[config.mk]
export PLATFORM = ihp-sg13g2
export DESIGN_NAME = mt_csl_wrseq_flat
export DESIGN_NICKNAME = d
export VERILOG_FILES = /design/src/rtl/mt_csl_wrseq_pkg.sv /design/src/rtl/mt_csl_wrseq_if.sv /design/src/rtl/mt_csl_wfifo.sv /design/src/rtl/mt_csl_wrseq.sv /design/src/flat_wrapper.sv
export SDC_FILE = /design/constraint.sdc
export NUM_CORES = 1
export LEC_CHECK = 0
export BUFFER_PORTS_ARGS = -buffer_cell sg13g2_buf_1
export CELL_PAD_IN_SITES_DETAIL_PLACEMENT = 1
export CELL_PAD_IN_SITES_GLOBAL_PLACEMENT = 1
export CORE_MARGIN = 17
export CORE_UTILIZATION = 49
export DETAILED_ROUTE_END_ITERATION = 10
export HOLD_SLACK_MARGIN = 0.05
export MAX_ROUTING_LAYER = Metal4
export PLACE_DENSITY = 0.86
export SETUP_SLACK_MARGIN = 0.1
export SYNTH_ARGS = -nofsm -noshare
export SYNTH_HDL_FRONTEND = slang
export SYNTH_SLANG_ARGS = --single-unit
[constraint.sdc]
create_clock -name axiClk -period 2 [get_ports axiClk]
set_input_delay 0 -clock axiClk [delete_from_list [all_inputs] [get_ports axiClk]]
set_output_delay 0 -clock axiClk [all_outputs]
set_load 0.005 [all_outputs]
[src/rtl/mt_csl_wrseq_pkg.sv]
// mtcsl_pkg: shared types and constants for the magtape console write sequencer.
// Contents: pairing FSM state enum, console register offsets, tape word width,
// config field bit positions, byte-lane merge helper.
package mtcsl_pkg;

  typedef enum logic [1:0] {
    IDLE    = 2'd0,
    HAVE_LO = 2'd1,
    HAVE_HI = 2'd2
  } seqState_t;

  localparam logic [7:0] OFS_WR_LO = 8'h60;
  localparam logic [7:0] OFS_WR_HI = 8'h64;
  localparam logic [7:0] OFS_CFG   = 8'h68;

  localparam int WORD_W = 36;

  localparam int CFG_DPR_LSB = 0;
  localparam int CFG_MOL_LSB = 8;
  localparam int CFG_WRL_LSB = 16;

  // Lanes with strb=0 keep their old byte.
  function automatic logic [31:0] mergeLanes(input logic [31:0] oldVal,
                                             input logic [31:0] newVal,
                                             input logic [3:0]  strb);
    logic [31:0] res;
    res = oldVal;
    for (int i = 0; i < 4; i++) begin
      if (strb[i]) res[i*8 +: 8] = newVal[i*8 +: 8];
    end
    return res;
  endfunction

endpackage

[src/rtl/mt_csl_wrseq_if.sv]
// mt_csl_wrseq_if: write-word handshake between the console sequencer and
// the MT controller.
//   mtWDAT  36-bit head word; tape bit 0 (the MSB) is mtWDAT[35]
//   mtWVLD  head word valid
//   mtWRDY  MT accepts the head word this cycle
// master = sequencer side, slave = MT controller side.
interface mt_csl_wrseq_if;
  import mtcsl_pkg::*;

  logic [WORD_W-1:0] mtWDAT;
  logic              mtWVLD;
  logic              mtWRDY;

  modport master (output mtWDAT, output mtWVLD, input mtWRDY);
  modport slave  (input mtWDAT, input mtWVLD, output mtWRDY);
endinterface

[src/rtl/mt_csl_wfifo.sv]
// mt_csl_wfifo: synchronous FIFO for assembled tape words.
// Ports:
//   clk, rstN     clock, asynchronous active-low reset
//   push, din     write request and data (ignored when full with no pop)
//   pop           read request (ignored when empty)
//   head          current head word, 0 while empty
//   full, empty   status
//   count         occupancy 0..DEPTH
// DEPTH must be a power of two so the pointers wrap naturally.
module mt_csl_wfifo #(
  parameter  int DEPTH = 4,
  parameter  int WIDTH = 36,
  localparam int PTR_W = $clog2(DEPTH),
  localparam int CNT_W = PTR_W + 1
) (
  input  logic             clk,
  input  logic             rstN,
  input  logic             push,
  input  logic [WIDTH-1:0] din,
  input  logic             pop,
  output logic [WIDTH-1:0] head,
  output logic             full,
  output logic             empty,
  output logic [CNT_W-1:0] count
);

  logic [WIDTH-1:0] mem [DEPTH];
  logic [PTR_W-1:0] wrPtr, rdPtr;
  logic             doPop, doPush;

  assign empty  = (count == '0);
  assign full   = (count == CNT_W'(DEPTH));
  assign doPop  = pop & ~empty;
  // A pop in the same cycle frees the slot, so a push while full still lands.
  assign doPush = push & (~full | doPop);
  assign head   = empty ? '0 : mem[rdPtr];

  always_ff @(posedge clk or negedge rstN) begin
    if (!rstN) begin
      wrPtr <= '0;
      rdPtr <= '0;
      count <= '0;
    end else begin
      if (doPush) wrPtr <= wrPtr + 1'b1;
      if (doPop)  rdPtr <= rdPtr + 1'b1;
      case ({doPush, doPop})
        2'b10:   count <= count + 1'b1;
        2'b01:   count <= count - 1'b1;
        default: ;
      endcase
    end
  end

  always_ff @(posedge clk) begin
    if (doPush) mem[wrPtr] <= din;
  end

endmodule

[src/rtl/mt_csl_wrseq.sv]
// mt_csl_wrseq: console-side magtape write sequencer.
// Pairs lo/hi 32-bit console writes into 36-bit tape words, queues them and
// hands them to the MT controller; owns DPR/MOL/WRL config and a coherent
// two-read snapshot of the 64-bit MT data interface register.
// Ports:
//   axiClk, axiResetN         clock, asynchronous active-low reset
//   wrLo/wrHi/wrCfg           single-cycle write strobes (lo half, hi half, config)
//   wstrb, wdata              byte-lane enables and write data
//   rdLo/rdHi, rdData         readback strobes and data (lo snapshots, hi replays)
//   clrErr, ovfl              clear / sticky FIFO overflow
//   mtDPR/mtMOL/mtWRL         drive configuration outputs
//   mtWr                      write-word handshake (mt_csl_wrseq_if.master)
//   mtDIRO                    MT data interface register
//   fifoCnt                   FIFO occupancy
//   mtDEBUG                   debug counters, 0 unless MTCSL_WRSEQ_DEBUG_EN
//
// state   | meaning
// IDLE    | no half staged
// HAVE_LO | lo half written, waiting for hi
// HAVE_HI | hi half written, waiting for lo
module mt_csl_wrseq
  import mtcsl_pkg::*;
#(
  parameter int          FIFO_DEPTH = 4,
  parameter logic [23:0] CFG_RESET  = 24'h000000
) (
  input  logic        axiClk,
  input  logic        axiResetN,
  input  logic        wrLo,
  input  logic        wrHi,
  input  logic        wrCfg,
  input  logic [3:0]  wstrb,
  input  logic [31:0] wdata,
  input  logic        rdLo,
  input  logic        rdHi,
  output logic [31:0] rdData,
  input  logic        clrErr,
  output logic [7:0]  mtDPR,
  output logic [7:0]  mtMOL,
  output logic [7:0]  mtWRL,
  mt_csl_wrseq_if.master mtWr,
  input  logic [63:0] mtDIRO,
  output logic [4:0]  fifoCnt,
  output logic        ovfl,
  output logic [63:0] mtDEBUG
);

  localparam int CNT_W = $clog2(FIFO_DEPTH) + 1;

  seqState_t         state, stateNxt;
  logic [31:0]       loReg, hiReg, loNxt, hiNxt;
  logic              complete;
  logic [WORD_W-1:0] pushWord;
  logic              popNow, dropNow;
  logic              fifoFull, fifoEmpty;
  logic [CNT_W-1:0]  cnt;
  logic [23:0]       cfgReg;
  logic [31:0]       shadowHi;

  assign loNxt    = wrLo ? mergeLanes(loReg, wdata, wstrb) : loReg;
  assign hiNxt    = wrHi ? mergeLanes(hiReg, wdata, wstrb) : hiReg;
  // Only hi[3:0] is part of the tape word; hi[31:4] is staged but ignored.
  assign pushWord = {hiNxt[3:0], loNxt};

  always_comb begin
    stateNxt = state;
    complete = 1'b0;
    case (state)
      IDLE: begin
        if (wrLo && wrHi) complete = 1'b1;
        else if (wrLo)    stateNxt = HAVE_LO;
        else if (wrHi)    stateNxt = HAVE_HI;
      end
      HAVE_LO: if (wrHi) complete = 1'b1;
      HAVE_HI: if (wrLo) complete = 1'b1;
      default: stateNxt = IDLE;
    endcase
    if (complete) stateNxt = IDLE;
  end

  always_ff @(posedge axiClk or negedge axiResetN) begin
    if (!axiResetN) begin
      state <= IDLE;
      loReg <= '0;
      hiReg <= '0;
    end else begin
      state <= stateNxt;
      loReg <= loNxt;
      hiReg <= hiNxt;
    end
  end

  assign popNow  = mtWr.mtWVLD & mtWr.mtWRDY;
  assign dropNow = complete & fifoFull & ~popNow;

  mt_csl_wfifo #(.DEPTH(FIFO_DEPTH), .WIDTH(WORD_W)) uFifo (
    .clk   (axiClk),
    .rstN  (axiResetN),
    .push  (complete),
    .din   (pushWord),
    .pop   (popNow),
    .head  (mtWr.mtWDAT),
    .full  (fifoFull),
    .empty (fifoEmpty),
    .count (cnt)
  );

  assign mtWr.mtWVLD = ~fifoEmpty;
  assign fifoCnt     = 5'(cnt);

  always_ff @(posedge axiClk or negedge axiResetN) begin
    if (!axiResetN)   ovfl <= 1'b0;
    else if (dropNow) ovfl <= 1'b1;
    else if (clrErr)  ovfl <= 1'b0;
  end

  always_ff @(posedge axiClk or negedge axiResetN) begin
    if (!axiResetN) begin
      cfgReg <= CFG_RESET;
    end else if (wrCfg) begin
      for (int i = 0; i < 3; i++) begin
        if (wstrb[i]) cfgReg[i*8 +: 8] <= wdata[i*8 +: 8];
      end
    end
  end

  assign mtDPR = cfgReg[CFG_DPR_LSB +: 8];
  assign mtMOL = cfgReg[CFG_MOL_LSB +: 8];
  assign mtWRL = cfgReg[CFG_WRL_LSB +: 8];

  // The lo read returns live data directly, so only the upper half of the
  // snapshot needs to be held for the following hi read.
  always_ff @(posedge axiClk or negedge axiResetN) begin
    if (!axiResetN) begin
      shadowHi <= '0;
      rdData   <= '0;
    end else if (rdLo) begin
      shadowHi <= mtDIRO[63:32];
      rdData   <= mtDIRO[31:0];
    end else if (rdHi) begin
      rdData   <= shadowHi;
    end
  end

`ifdef MTCSL_WRSEQ_DEBUG_EN
  logic [15:0] nPush, nPop, nDrop;
  logic        pushOk;

  assign pushOk = complete & ~dropNow;

  always_ff @(posedge axiClk or negedge axiResetN) begin
    if (!axiResetN) begin
      nPush <= '0;
      nPop  <= '0;
      nDrop <= '0;
    end else begin
      if (pushOk  && nPush != 16'hFFFF) nPush <= nPush + 1'b1;
      if (popNow  && nPop  != 16'hFFFF) nPop  <= nPop + 1'b1;
      if (dropNow && nDrop != 16'hFFFF) nDrop <= nDrop + 1'b1;
    end
  end

  assign mtDEBUG = {nPush, nPop, nDrop, 3'b000, fifoCnt, 5'b00000, 1'b0, state};
`else
  assign mtDEBUG = '0;
`endif

endmodule

[src/flat_wrapper.sv]
// flat-port wrapper written by rule: the top's interface ports become plain ports
module mt_csl_wrseq_flat import mtcsl_pkg::*;
#(
  parameter int          FIFO_DEPTH = 4,
  parameter logic [23:0] CFG_RESET  = 24'h000000
)
  (axiClk, axiResetN, wrLo, wrHi, wrCfg, wstrb, wdata, rdLo, rdHi, rdData, clrErr, mtDPR, mtMOL, mtWRL, mtDIRO, fifoCnt, ovfl, mtDEBUG, mtWr_mtWDAT, mtWr_mtWVLD, mtWr_mtWRDY);
  mt_csl_wrseq_if mtWr_i ();
  input  logic axiClk;
  input  logic axiResetN;
  input  logic wrLo;
  input  logic wrHi;
  input  logic wrCfg;
  input  logic [3:0] wstrb;
  input  logic [31:0] wdata;
  input  logic rdLo;
  input  logic rdHi;
  output logic [31:0] rdData;
  input  logic clrErr;
  output logic [7:0] mtDPR;
  output logic [7:0] mtMOL;
  output logic [7:0] mtWRL;
  input  logic [63:0] mtDIRO;
  output logic [4:0] fifoCnt;
  output logic ovfl;
  output logic [63:0] mtDEBUG;
  output wire logic [$bits(mtWr_i.mtWDAT)-1:0] mtWr_mtWDAT;
  output wire logic [$bits(mtWr_i.mtWVLD)-1:0] mtWr_mtWVLD;
  input wire logic [$bits(mtWr_i.mtWRDY)-1:0] mtWr_mtWRDY;
  assign mtWr_mtWDAT = mtWr_i.mtWDAT;
  assign mtWr_mtWVLD = mtWr_i.mtWVLD;
  assign mtWr_i.mtWRDY = mtWr_mtWRDY;
  mt_csl_wrseq #(.FIFO_DEPTH(FIFO_DEPTH), .CFG_RESET(CFG_RESET)) u_core (.axiClk(axiClk), .axiResetN(axiResetN), .wrLo(wrLo), .wrHi(wrHi), .wrCfg(wrCfg), .wstrb(wstrb), .wdata(wdata), .rdLo(rdLo), .rdHi(rdHi), .rdData(rdData), .clrErr(clrErr), .mtDPR(mtDPR), .mtMOL(mtMOL), .mtWRL(mtWRL), .mtWr(mtWr_i), .mtDIRO(mtDIRO), .fifoCnt(fifoCnt), .ovfl(ovfl), .mtDEBUG(mtDEBUG));
endmodule
## After elaboration in Yosys (flattened, before gate mapping)

Memories as Yosys holds them, arrays and structs flattened.
Cells that the tools add are included.

| storage, ports and cells | value |
|---|---|
| bits in registers | 134 |
| bits in latches | 0 |
| memory bits (writable) | 144 |
| memory bits (read-only) | 0 |
| input bits | 109 |
| output and inout bits | 163 |
| memories kept | 1 |

Memory list:

| name | depth | bits a word | rd ports | clocked after Yosys merged registers in | write ports | RTL line | source |
|---|---|---|---|---|---|---|---|
| u_core.uFifo.mem | 4 | 36 | 1 | 0 | 1 | mt_csl_wfifo.sv:27 | `logic [WIDTH-1:0] mem [DEPTH];` |

| cells by class | value |
|---|---|
| add/subtract/negate cells | 4 |
| multiply operators | 0 |
| divide/modulo/power cells | 0 |
| order comparisons | 0 |
| eq/ne operators | 8 |
| shift-type cells | 0 |
| mux-type cells | 24 |
| bitwise logic cells | 9 |
| reduce and logical (&&, ||, !) cells | 11 |

Operators with widths:

| cell | number |
|---|---|
| 2-to-1 mux 32 bit | 3 |
| 2-to-1 mux 36 bit | 1 |
| 2-to-1 mux 8 bit | 4 |
| 2-to-1 mux 2 bit | 4 |
| 2-to-1 mux 4 bit | 2 |
| 2-to-1 mux 1 bit | 7 |
| case mux 3 bit (2 select lines) | 1 |
| AND reduction 2 bit | 3 |
| nonzero test 2 bit | 3 |
| AND 1 bit | 5 |
| adder 2 x 1 -> 2 bit (second input constant) | 2 |
| equality test 2 x 1 -> 1 bit (second input constant) | 2 |
| equality test 2 bit (second input constant) | 2 |
| inequality test 4 x 3 -> 1 bit (second input constant) | 1 |
| case mux 2 bit (2 select lines) | 1 |
| adder 3 x 1 -> 3 bit (second input constant) | 1 |
| equality test 3 bit (second input constant) | 1 |
| logical NOT 3 bit | 1 |
| inequality test 3 x 2 -> 1 bit (second input constant) | 1 |
| inverter 1 bit | 3 |
| case mux 1 bit (3 select lines) | 1 |
| AND reduction 3 bit | 1 |
| subtractor 3 x 1 -> 3 bit (second input constant) | 1 |
| logical NOT 2 bit | 1 |
| other kinds (4) | 4 |

## Depth between registers and ports, before layout

Gate-level depths: netlist of the first run.

| logic depth | value |
|---|---|
| depth after elaboration | 8 |
| mapped depth | 9 |
| mapped depth without buffers | 5 |

## Cells and area by module

Synthesis of the first run repeated with hierarchy kept, for this count alone.

| unflattened totals | value |
|---|---|
| cell total of the unflattened synthesis | 893 |
| area, all modules | 23320.4 um2 |

Modules (own cells, without submodules):

| module | instances | cells an instance | area an instance (um2) |
|---|---|---|---|
| mt_csl_wfifo | 1 | 442 | 13047.3 |
| mt_csl_wrseq | 1 | 451 | 10273.1 |

## Worst setup path before layout of the first run

No wires, ideal clock.

| timing | value |
|---|---|
| path kind | flip-flop to flip-flop |
| start point | reg u_core.uFifo.count[2] |
| end point | mem u_core.uFifo.mem[0][20] |
| arrival | 0.927 ns |
| data required time | 1.871 ns |
| setup slack | 0.945 ns |
| stages on the path, launching flop included | 10 |
| period minus slack after synthesis | 1.055 ns |
| cells stage by stage | dfrbpq_1 -> buf_8 -> nor2b_2 -> nand3b_1 -> buf_4 -> nand4_1 -> buf_4 -> buf_8 -> nand2_1 -> o21ai_1 |

| between the ends | value |
|---|---|
| cells in the longest elaborated chain, start to end | 8 |
| elaborated cells between the ends (all ways) | 10 |

RTL lines:

| what | RTL line | source |
|---|---|---|
| from (decl) | mt_csl_wfifo.sv:24 | `output logic [CNT_W-1:0] count` |
| from (signal assigned) | mt_csl_wfifo.sv:47 | `2'b10: count <= count + 1'b1;` |
| from (signal assigned) | mt_csl_wfifo.sv:48 | `2'b01: count <= count - 1'b1;` |
| logical NOT 3 bit | mt_csl_wfifo.sv:31 | `assign empty = (count == '0);` |
| inverter 1 bit | mt_csl_wfifo.sv:33, mt_csl_wrseq.sv:108 |  |
| AND 1 bit | mt_csl_wrseq.sv:93 | `assign popNow = mtWr.mtWVLD & mtWr.mtWRDY;` |
| AND 1 bit | mt_csl_wfifo.sv:33 | `assign doPop = pop & ~empty;` |
| OR 1 bit (*) | mt_csl_wfifo.sv:35 | `assign doPush = push & (~full \| doPop);` |
| AND 1 bit (*) | mt_csl_wfifo.sv:35 |  |
| 2-to-1 mux 1 bit (*) | mt_csl_wfifo.sv:55 | `if (doPush) mem[wrPtr] <= din;` |
| 2-to-1 mux 1 bit (implied by the code) (*) | mt_csl_wfifo.sv:55 |  |
| to (decl) | mt_csl_wfifo.sv:27 |  |

Every way passes the cells marked *; elsewhere a longest branch is shown, timed or not.

## Final worst setup path of the first run

| timing | value |
|---|---|
| start point | reg u_core.state[1] |
| end point | mem u_core.uFifo.mem[0][3] |

| between the ends | value |
|---|---|
| cells in the longest elaborated chain, start to end | 5 |
| elaborated cells between the ends (all ways) | 7 |

RTL lines:

| what | RTL line | source |
|---|---|---|
| from (decl) | mt_csl_wrseq.sv:50 | `seqState_t state, stateNxt;` |
| from (signal assigned) | mt_csl_wrseq.sv:87 | `state <= stateNxt;` |
| equality test 2 bit (tied with other cells) | mt_csl_wrseq.sv:68 | `case (state)` |
| case mux 1 bit (3 select lines) (*) | mt_csl_wrseq.sv:68 |  |
| AND 1 bit (*) | mt_csl_wfifo.sv:35 |  |
| 2-to-1 mux 1 bit (*) | mt_csl_wfifo.sv:55 |  |
| 2-to-1 mux 1 bit (implied by the code) (*) | mt_csl_wfifo.sv:55 |  |

Marks and branches as above.

==> impl_metrics.csv, run 1 <==
group,metric,value,unit
global_routing,grt_overflow_total,0,
cts,cts-root-to-sink-buffers,3,
route,drt_drc_violations_left,0,
synth,yosys.cell_count.top_type,"sg13g2_dfrbpq_1",
global_routing,number_of_antenna_violations_at_the_first_check_in_global_routing,0,
synth,ys.flop_type,"sg13g2_dfrbpq_1",
timing,final-hold-violation-count,0,
worst_setup_path,timing.reg2reg.worst_path_depth,7,
timing,fin_skew,0.0177,ns
synth,synthDistinctLibCells,32,
worst_setup_path,cp-end-kind,"flop",
placement,port_buffers,205,
route,metal4_length,2190,um
power,cellPowerDensity,674,mW/mm2
timing,worst_slew_pin_slew,0.417,ns
worst_setup_path,crit_arrival,1.85,ns
finish,num-fill-cells,2730,
cts,cts-resized-gates,0,
die,total_i_o_pin_count,272,
global_routing,grt_first_pass_wirelength,87900,um
cts,htree_levels,3,
route,detailroute.wirelength.metal3,22700,um
route,detail_route.wl_per_cell,35.3,um
worst_hold_path,worst_hold_path_type,"input pin to async pin",
outcome,outcome,"completed",
placement,post-dp-hpwl,37600,um
timing,max_fanout_violation_count,0,
synth,synth-seq-area-share,59.3,%
synth,synth_area_per_inst,20.2,um2
synth,post_synth_main_area_contributors,"sg13g2_dfrbpq_1 (59%), sg13g2_mux4_1 (6.0%), sg13g2_o21ai_1 (5.6%)",
worst_setup_path,worstReg2RegStart,"u_core.state[1]$_DFFE_PN0P_",
die,row_count,56,
finish,finalNetCount,1792,
global_routing,grt_pass1_vias,10774,
finish,n_antenna_cell,0,
cts,worst_skew_pair_later_pin_latency,0.32,ns
placement,routabilityCongestion,0.735,
synth,ys_warn_count,1,
die,chipHeight,250,um
synth,yosys-top-cells-count,"sg13g2_dfrbpq_1 (278), sg13g2_o21ai_1 (143), sg13g2_nand2_1 (113)",
route,vias_per_cell,5.97,
timing,timing.final.crit_share,84.5,%
die,die_w,250,um
power,total_power,19700,uW
power,leakagePower,1.09,uW
die,initial_core_util,50.2,%
timing,relative_slew_slack,83.4,%
route,wirelength,59500,um
synth,netlist_area,0.0230,mm2
worst_setup_path,critical_path_class,"flop to flop",
route,detailedRoute.firstPassIterationCount,4,
synth,synth-seq-cells,278,
die,design.core.area,0.0457,mm2
global_routing,maximum_number_of_pins_on_one_net_before_global_route_repair,9,
timing,finalCriticalPeriod,1.69,ns
worst_setup_path,worstSetupStartpointType,"flop",
cts,clkTransAtPathRegs,0.03,ns
timing,final-max-slew-violation-count,0,
cts,cts_tree,"done",
synth,synthCells,1136,
timing,setup_tns,0,ns
die,num_tap_cells,0,
job,maxCapViolCount,0,
power,vdd.ir_drop.worst,9.41,mV
worst_setup_path,cp_max_fo,8,
die,dieArea,0.0627,mm2
cts,numCtsBuffers,44,
worst_setup_path,critical_path.startpoint,"u_core.state[1]$_DFFE_PN0P_",
route,route.layer.metal2.wl,34600,um
timing,rsz0062_at_grt,"false",
route,drtIter0Drc,769,
cts,cts.root.buffer_cell,"sg13g2_buf_8",
timing,final-setup-viol-count,0,
route,vias,10078,
synth,yosys.area.top_type,"sg13g2_dfrbpq_1",
timing,max_freq,592,MHz
route,drtAntennaViolNets,0,
synth,yosysTopAreaCellShare,59.3,%
cts,cts_num_sinks,278,
worst_setup_path,required,2.16,ns
finish,area_growth_from_synthesis_to_layout,27.0,%
global_routing,grt_util_all_layers,16.8,%
finish,post_route_cells_drive_above_1_share,6.76,%
stage by stage:
stage          cell area, um2  hold slack, ns  worst slack (ns)  instances  util [%]
2_1_floorplan           24500          0.0956             0.945       1344         -
3_3_place_gp            25300           0.160             0.510       1525      55.4
3_5_place_dp            25300           0.166             0.299       1527      55.4
4_1_cts                 29100          0.0553             0.171       1682      63.6
5_1_grt                 29200          0.0561             0.226       1687      63.8
6_report                29200          0.0960             0.311       1687      63.8
report_power, final:
part,total (uW),internal [uW],switching [uW]
registers,10400,9700,730
clock network,4980,3230,1750
logic,4240,2100,2140
what timing repair did:
item | in CTS | in global routing
hold endpoints to repair | 120 | 0
setup buffers | 0 | 5
hold buffers | 105 | 0
endpoints found under the setup margin | 0 | 22
path summary, 6_finish.rpt:
kind                                                     end  slack [ns]
max                         u_core.uFifo.mem[0][3]$_DFFE_PP_        0.31
min                        u_core.uFifo.count[1]$_DFFE_PN0P_         0.1
max reg2reg                 u_core.uFifo.mem[0][3]$_DFFE_PP_        0.31
min reg2reg                u_core.uFifo.mem[0][21]$_DFFE_PP_        0.28
max in group asynchronous      u_core.rdData[15]$_DFFE_PN0P_        1.14
min in group axiClk               u_core.loReg[28]$_DFF_PN0_        0.10
critical path, stage by stage (launching register included):
cell and delay (ns):
sg13g2_dfrbpq_1 0.21, sg13g2_nor2_1 0.12, sg13g2_nor3_2 0.21, sg13g2_nand4_1 0.42, sg13g2_buf_1 0.25, sg13g2_buf_1 0.18, sg13g2_nand2_1 0.09, sg13g2_o21ai_1 0.07
area by class of cell:
type | instances | area (um2) | area share (%)
Timing Repair Buffer | 439 | 4250 | 14.6
Inverter | 41 | 223 | 0.766
Clock buffer | 49 | 2030 | 6.95
Clock inverter | 1 | 7.26 | 0.0249
Tie cell | 210 | 1520 | 5.23
Multi-Input combinational cell | 669 | 7510 | 25.7
Sequential cell | 278 | 13600 | 46.7
cells in the final DEF, fill, tap and decap left out, drive strengths merged, types with 3 or more instances in the layout:
| master | synthesis | layout |
|---|---|---|
| dlygate4sd3 | 0 | 105 |
| dfrbpq | 278 | 278 |
| nand4 | 3 | 3 |
| mux4 | 36 | 36 |
| and2 | 80 | 80 |
| tielo | 1 | 66 |
| nor2 | 40 | 40 |
| tiehi | 1 | 144 |
| mux2 | 57 | 57 |
| nor2b | 36 | 36 |
| a21oi | 105 | 105 |
| o21ai | 143 | 143 |
| xnor2 | 3 | 3 |
| inv | 41 | 42 |
| nand2 | 151 | 151 |
| nor4 | 3 | 3 |
| buf | 146 | 383 |
cells by family (layout without fill, tap and decap cells):
family | after synthesis | count (layout) | synth area share, %
flip-flops | 278 | 278 | 59.3
buffers and inverters | 187 | 530 | 7.93
AO/OA/AOI/OAI | 250 | 250 | 9.92
AND/OR/NAND/NOR | 321 | 321 | 12.0
other | 2 | 210 | 0.0632
XOR/XNOR | 5 | 5 | 0.316
multiplexers | 93 | 93 | 10.5
flip-flops by register name, indices dropped and copies added, names as in the netlist, 3 cells and up:
signal / flops
u_core.uFifo.mem: 144
u_core.loReg: 32
u_core.rdData: 32
u_core.shadowHi: 32
u_core.cfgReg: 24
u_core.hiReg: 4
u_core.uFifo.count: 3
routing by layer:
metal	vias to the layer above	global-route usage, %	part of all wire [%]
Metal1	4905	-	-
Metal2	4894	33.3	58
Metal3	279	16.5	38
Metal4	0	0.642	3.7
Metal5	-	-	0
Note: power is estimated with default switching activity, not from simulation.
==> inputs of run 2 (changes only) <==
Settings changed: CORE_UTILIZATION 49 to 41, PLACE_DENSITY 0.86 to 0.76.
Clock period 2 ns to 1.45 ns, I/O delays scaled along.
==> impl_metrics.csv, run 2 (synthesis results as in run 1) <==
group,metric,value,unit
outcome,outcome,"completed",
route,drtIter0Drc,436,
die,total_i_o_pin_count,272,
worst_setup_path,critPathBufInv,4,
worst_setup_path,crit_path_frequent_cell,"sg13g2_buf_4",
worst_setup_path,required,1.61,ns
route,vias_per_cell,5.62,
route,detailedRoute.firstPassIterationCount,4,
worst_hold_path,worst_hold_path_type,"input pin to flop",
worst_setup_path,cpPeakStageDelay,0.21,ns
route,drt_drc_violations_left,0,
global_routing,metal4_layer_usage_reported_by_global_route,0.387,%
global_routing,grt_overflow_total,0,
die,num_tap_cells,0,
worst_setup_path,slowest_stage,"sg13g2_dfrbpq_2",
timing,final-setup-viol-count,0,
global_routing,busiest_layer,"Metal2",
finish,layout.cells.most_common_list,"sg13g2_buf_1 (302), sg13g2_dfrbpq_1 (276), sg13g2_tiehi (144)",
worst_setup_path,critical_path_class,"flop to flop",
finish,layout.cells.non_filler,1699,
route,drtAntennaViolNets,0,
global_routing,grt_pass1_vias,10593,
timing,worst_slew_pin_slew,0.375,ns
cts,cts_tree,"done",
route,wirelength,52500,um
finish,max_ffs_per_register,144,
timing,final-max-slew-violation-count,0,
finish,post_route_cells_drive_above_1_share,8.06,%
global_routing,groute.layer.metal3.usage,13.6,%
route,detail_route.wl_per_cell,30.9,um
timing,rsz0062_at_grt,"false",
die,initial_core_util,41.5,%
worst_setup_path,cp_max_fo,8,
placement,preCtsSetupSlack,0.0266,ns
timing,max_freq,789,MHz
finish,most_common_cell_after_layout_fill_and_taps_aside,"sg13g2_buf_1",
worst_setup_path,crit_arrival,1.43,ns
worst_setup_path,r2r_slack,0.18,ns
placement,port_buffers,205,
worst_setup_path,crit-reg2reg-capture,"u_core.uFifo.mem[0][6]$_DFFE_PP_",
global_routing,grt_util_all_layers,12.8,%
finish,num-fill-cells,3495,
finish,regMostFlops,"u_core.uFifo.mem",
placement,dpl.cell_count,1540,
die,die_w,271,um
placement,routabilityCongestion,0.715,
cts,clkTransAtPathRegs,0.03,ns
timing,relative_slew_slack,85.0,%
timing,timing.final.ws_setup,0.183,ns
worst_setup_path,cp_top_family,"buffers and inverters",
worst_setup_path,worstReg2RegStart,"u_core.uFifo.count[2]$_DFFE_PN0P_",
worst_hold_path,min_delay_path_depth,4,
die,chipHeight,271,um
timing,finalCriticalPeriod,1.27,ns
finish,finalNetCount,1804,
cts,cts-root-to-sink-buffers,3,
finish,area_growth_from_synthesis_to_layout,27.8,%
power,leakagePower,1.68,uW
route,vias,9550,
die,dieArea,0.0733,mm2
cts,cts_num_sinks,278,
job,maxCapViolCount,0,
global_routing,maximum_number_of_pins_on_one_net_before_global_route_repair,9,
cts,numCtsBuffers,44,
timing,max_fanout_violation_count,0,
worst_setup_path,timing.reg2reg.worst_path_depth,9,
cts,worst_skew_pair_later_pin_latency,0.31,ns
die,row_count,62,
cts,htree_levels,3,
power,vdd.ir_drop.worst,11.6,mV
cts,cts.root.buffer_cell,"sg13g2_buf_8",
die,design.core.area,0.0553,mm2
placement,post-dp-hpwl,36800,um
global_routing,number_of_antenna_violations_at_the_first_check_in_global_routing,0,
finish,n_antenna_cell,0,
timing,setup_tns,0,ns
global_routing,metal2_usage,24.1,%
worst_setup_path,crit_path_cell_trace,"nor2b_2, nand3b_1, buf_4, nand4_1, buf_4, buf_1, buf_2, nand2_1, o21ai_1",
worst_hold_path,holdPathEnd,"u_core.rdData[8]$_DFFE_PN0P_",
global_routing,grt_first_pass_wirelength,79900,um
power,cellPowerDensity,914,mW/mm2
worst_hold_path,hold_start,"rdLo",
timing,final-hold-violation-count,0,
worst_setup_path,worstSetupStartpointType,"flop",
worst_setup_path,cp-end-kind,"flop",
timing,fin_skew,0.0134,ns
timing,timing.final.crit_share,87.4,%
[run 2: changes by cell type in the layout (fill, tap and decap cells not counted)]
cell / previous run / this run
sg13g2_buf_4: 4 / 7
sg13g2_dfrbpq_1: 278 / 276
sg13g2_or3_2: 0 / 1
sg13g2_buf_1: 311 / 302
sg13g2_buf_8: 12 / 14
sg13g2_buf_2: 16 / 31
sg13g2_dlygate4sd3_1: 105 / 106
sg13g2_or3_1: 2 / 1
sg13g2_dfrbpq_2: 0 / 2
[run 2: worst max path at each step]
stage | start | end | slack [ns] | depth (start not counted)
final | u_core.uFifo.count[2]$_DFFE_PN0P_ | u_core.uFifo.mem[0][6]$_DFFE_PP_ | 0.18 | 9
after floorplan | u_core.uFifo.count[2]$_DFFE_PN0P_ | u_core.uFifo.mem[0][20]$_DFFE_PP_ | 0.39 | 9
after detailed placement | u_core.uFifo.count[2]$_DFFE_PN0P_ | u_core.uFifo.mem[1][10]$_DFFE_PP_ | 0.03 | 8
after global routing | u_core.uFifo.count[2]$_DFFE_PN0P_ | u_core.uFifo.mem[1][1]$_DFFE_PP_ | 0.09 | 9
after CTS | u_core.uFifo.rdPtr[1]$_DFFE_PN0P_ | mtWr_mtWDAT[21] | 0.1 | 5
after global placement | u_core.uFifo.count[2]$_DFFE_PN0P_ | u_core.uFifo.mem[1][9]$_DFFE_PP_ | 0.13 | 8
[run 2: power breakdown]
part	total (uW)	switching [uW]	internal (uW)
Combinational	5790	2770	3020
Sequential	14200	860	13400
Clock	6770	2320	4450
Total	26800	5950	20900
[run 2: worst register-to-register path, stage delays in order, from the launching register on]
cell	delay, ns
sg13g2_dfrbpq_2	0.21
sg13g2_nor2b_2	0.13
sg13g2_nand3b_1	0.10
sg13g2_buf_4	0.10
sg13g2_nand4_1	0.05
sg13g2_buf_4	0.10
sg13g2_buf_1	0.15
sg13g2_buf_2	0.16
sg13g2_nand2_1	0.08
sg13g2_o21ai_1	0.05
[run 2: per-layer routing]
layer | vias up | wire, um
Metal5 | - | 0
Metal4 | 0 | 1730
Metal3 | 172 | 21400
Metal2 | 4447 | 29300
Metal1 | 4931 | -
[run 2: repair_timing]
item / 4_1_cts / 5_1_grt
resized for setup: 7 / 20
pin swaps: 2 / 1
endpoints found under the setup margin: 64 / 92
setup buffers: 2 / 1
hold endpoints to repair: 127 / 0
hold buffers: 106 / 0
[run 2: area by class of cell]
cell class                 count  area (um2)  share of cell area, %
sequential                   278       13600                   46.4
tie                          210        1520                   5.20
multi-input combinational    669        7510                   25.6
clock inverter                 1        7.26                 0.0247
clock buffer                  49        2030                   6.91
inverter                      41         223                  0.761
timing repair buffer         451        4420                   15.1
[run 2: per-stage QoR]
step                area (um2)  hold WS (ns)  utilization [%]  power (uW)
floorplan                24500        0.0956                -       18000
global placement         25400         0.165             46.0       19600
detailed placement       25500         0.168             46.0       19900
CTS                      29300        0.0812             52.9       26900
global route             29300         0.113             53.0       28000
finish                   29300         0.118             53.0       26800
==> inputs of run 3 (changes only) <==
Settings changed: CORE_ASPECT_RATIO set to 0.7.
==> impl_metrics.csv, run 3 (synthesis results as in run 1) <==
group,metric,value,unit
finish,n_antenna_cell,0,
route,wirelength,52500,um
finish,seqCellArea,0.0136,mm2
route,vias_per_cell,5.52,
global_routing,metal4_layer_usage_reported_by_global_route,0.222,%
route,drtIter0Drc,421,
die,total_i_o_pin_count,272,
die,row_count,51,
finish,utilization,54.5,%
finish,post_route_cells_drive_above_1_share,8.66,%
timing,final-max-slew-violation-count,0,
worst_setup_path,crit_path_frequent_cell,"sg13g2_buf_1",
worst_setup_path,slowest_stage,"sg13g2_nor3_2",
finish,multi_input_area,0.00751,mm2
timing,hold_slack,0.106,ns
cts,worst_skew_pair_later_pin_latency,0.26,ns
placement,preCtsSetupSlack,0.138,ns
worst_setup_path,crit_arrival,1.44,ns
worst_setup_path,crit_path_cell_trace,"and2_1, nor3_2, nand4_1, buf_2, buf_1, buf_1, nand2_1, o21ai_1",
placement,routabilityCongestion,0.652,
worst_setup_path,worstSetupStartpointType,"flop",
worst_setup_path,r2r_slack,0.14,ns
placement,placement.cell_area,0.0256,mm2
timing,setup_tns,0,ns
worst_setup_path,timing.reg2reg.worst_path_depth,8,
timing,timing.final.ws_setup,0.140,ns
timing,timing.final.crit_share,90.3,%
job,maxCapViolCount,0,
global_routing,busiest_layer,"Metal2",
worst_hold_path,hold_start,"wrHi",
route,drtAntennaViolNets,0,
timing,max_freq,763,MHz
finish,area_growth_from_synthesis_to_layout,29.2,%
cts,cts-root-to-sink-buffers,3,
power,leakagePower,1.61,uW
timing,rsz0062_at_grt,"false",
global_routing,grt_pass1_vias,10518,
route,vias,9439,
die,die_w,317,um
timing,worst_slew_pin_slew,0.413,ns
route,metal4_length,812,um
route,detail_route.wl_per_cell,30.7,um
route,drt_drc_violations_left,0,
die,design.core.area,0.0544,mm2
global_routing,grt_util_all_layers,12.9,%
finish,layout.cell_area.non_filler,0.0297,mm2
finish,regMostFlops,"u_core.uFifo.mem",
worst_setup_path,critical_path_class,"flop to flop",
route,detailedRoute.firstPassIterationCount,4,
die,num_tap_cells,0,
power,vdd.ir_drop.worst,11.3,mV
finish,most_common_cell_after_layout_fill_and_taps_aside,"sg13g2_buf_1",
cts,cts_tree,"done",
finish,layout.cells.most_common_list,"sg13g2_buf_1 (301), sg13g2_dfrbpq_1 (278), sg13g2_tiehi (144)",
worst_setup_path,cp_top_family,"simple AND/OR/NAND/NOR gates",
worst_setup_path,critPathBufInv,3,
route,detailroute.wirelength.metal3,22300,um
timing,finalCriticalPeriod,1.31,ns
global_routing,grt_first_pass_wirelength,80400,um
timing,final-hold-violation-count,0,
timing,max_fanout_violation_count,0,
outcome,outcome,"completed",
worst_setup_path,cpPeakStageDelay,0.21,ns
timing,relative_slew_slack,83.5,%
worst_setup_path,cp_max_fo,8,
cts,cts_num_sinks,278,
timing,final-setup-viol-count,0,
worst_setup_path,crit-reg2reg-capture,"u_core.uFifo.mem[1][2]$_DFFE_PP_",
die,initial_core_util,42.2,%
global_routing,metal2_usage,23.5,%
global_routing,number_of_antenna_violations_at_the_first_check_in_global_routing,0,
worst_setup_path,cp-end-kind,"flop",
cts,clkTransAtPathRegs,0.03,ns
die,chipHeight,232,um
finish,max_ffs_per_register,144,
finish,num-fill-cells,3399,
worst_hold_path,holdPathEnd,"u_core.state[0]$_DFFE_PN0P_",
cts,cts.root.buffer_cell,"sg13g2_buf_16",
placement,post-dp-hpwl,38900,um
global_routing,grt_overflow_total,0,
global_routing,maximum_number_of_pins_on_one_net_before_global_route_repair,9,
cts,htree_levels,3,
timing,fin_skew,0.00463,ns
worst_hold_path,min_delay_path_depth,3,
die,dieArea,0.0735,mm2
worst_hold_path,worst_hold_path_type,"input pin to flop",
route,route.layer.metal2.wl,29400,um
finish,finalNetCount,1814,
power,cellPowerDensity,923,mW/mm2
cts,numCtsBuffers,44,
worst_setup_path,worstReg2RegStart,"u_core.state[0]$_DFFE_PN0P_",
worst_setup_path,required,1.58,ns
placement,port_buffers,205,
global_routing,groute.layer.metal3.usage,14.5,%
==> run 3: layout make-up <==
type | instances | area share (%)
Clock buffer | 49 | 7.50
Multi-Input combinational cell | 669 | 25.3
Clock inverter | 1 | 0.0245
Sequential cell | 278 | 45.9
Tie cell | 210 | 5.14
Timing Repair Buffer | 461 | 15.3
Inverter | 41 | 0.753
==> run 3: worst register-to-register path, stage by stage (launching register included) <==
cell and delay (ns):
sg13g2_dfrbpq_1 0.18, sg13g2_and2_1 0.10, sg13g2_nor3_2 0.21, sg13g2_nand4_1 0.16, sg13g2_buf_2 0.12, sg13g2_buf_1 0.10
sg13g2_buf_1 0.16, sg13g2_nand2_1 0.08, sg13g2_o21ai_1 0.07
==> run 3: worst max-delay path by stage <==
stage | from | to | slack, ns | cells past startpoint
floorplan | u_core.uFifo.count[2]$_DFFE_PN0P_ | u_core.uFifo.mem[0][20]$_DFFE_PP_ | 0.39 | 9
global placement | u_core.uFifo.count[2]$_DFFE_PN0P_ | u_core.uFifo.mem[0][20]$_DFFE_PP_ | 0.21 | 7
detailed placement | u_core.uFifo.count[2]$_DFFE_PN0P_ | u_core.uFifo.mem[0][29]$_DFFE_PP_ | 0.14 | 7
CTS | u_core.uFifo.count[2]$_DFFE_PN0P_ | mtWr_mtWDAT[8] | 0.10 | 6
global route | u_core.state[0]$_DFFE_PN0P_ | u_core.uFifo.mem[1][12]$_DFFE_PP_ | 0.07 | 8
finish | u_core.state[0]$_DFFE_PN0P_ | u_core.uFifo.mem[1][2]$_DFFE_PP_ | 0.14 | 8
==> run 3: power by group <==
part           switching, uW  internal [uW]  total, uW
clock network           2390           4920       7300
registers                878          13400      14300
logic                   2790           3020       5810
==> run 3: per-layer routing <==
metal,up-vias,share of wire (%)
Metal1,4944,-
Metal2,4410,56
Metal3,85,43
Metal4,0,1.5
Metal5,-,0
==> run 3: stage by stage <==
step | total power (uW) | std cells
finish | 27400 | 1709
global route | 28600 | 1709
CTS | 27500 | 1706
detailed placement | 20000 | 1552
global placement | 19700 | 1552
floorplan | 18000 | 1344
==> run 3: repair_timing <==
action,in CTS,in global routing
endpoints found under the setup margin,13,120
endpoints found under the hold margin,103,0
hold buffers,104,0
setup buffers,0,3
pin swaps,0,4
gates resized for setup,2,16
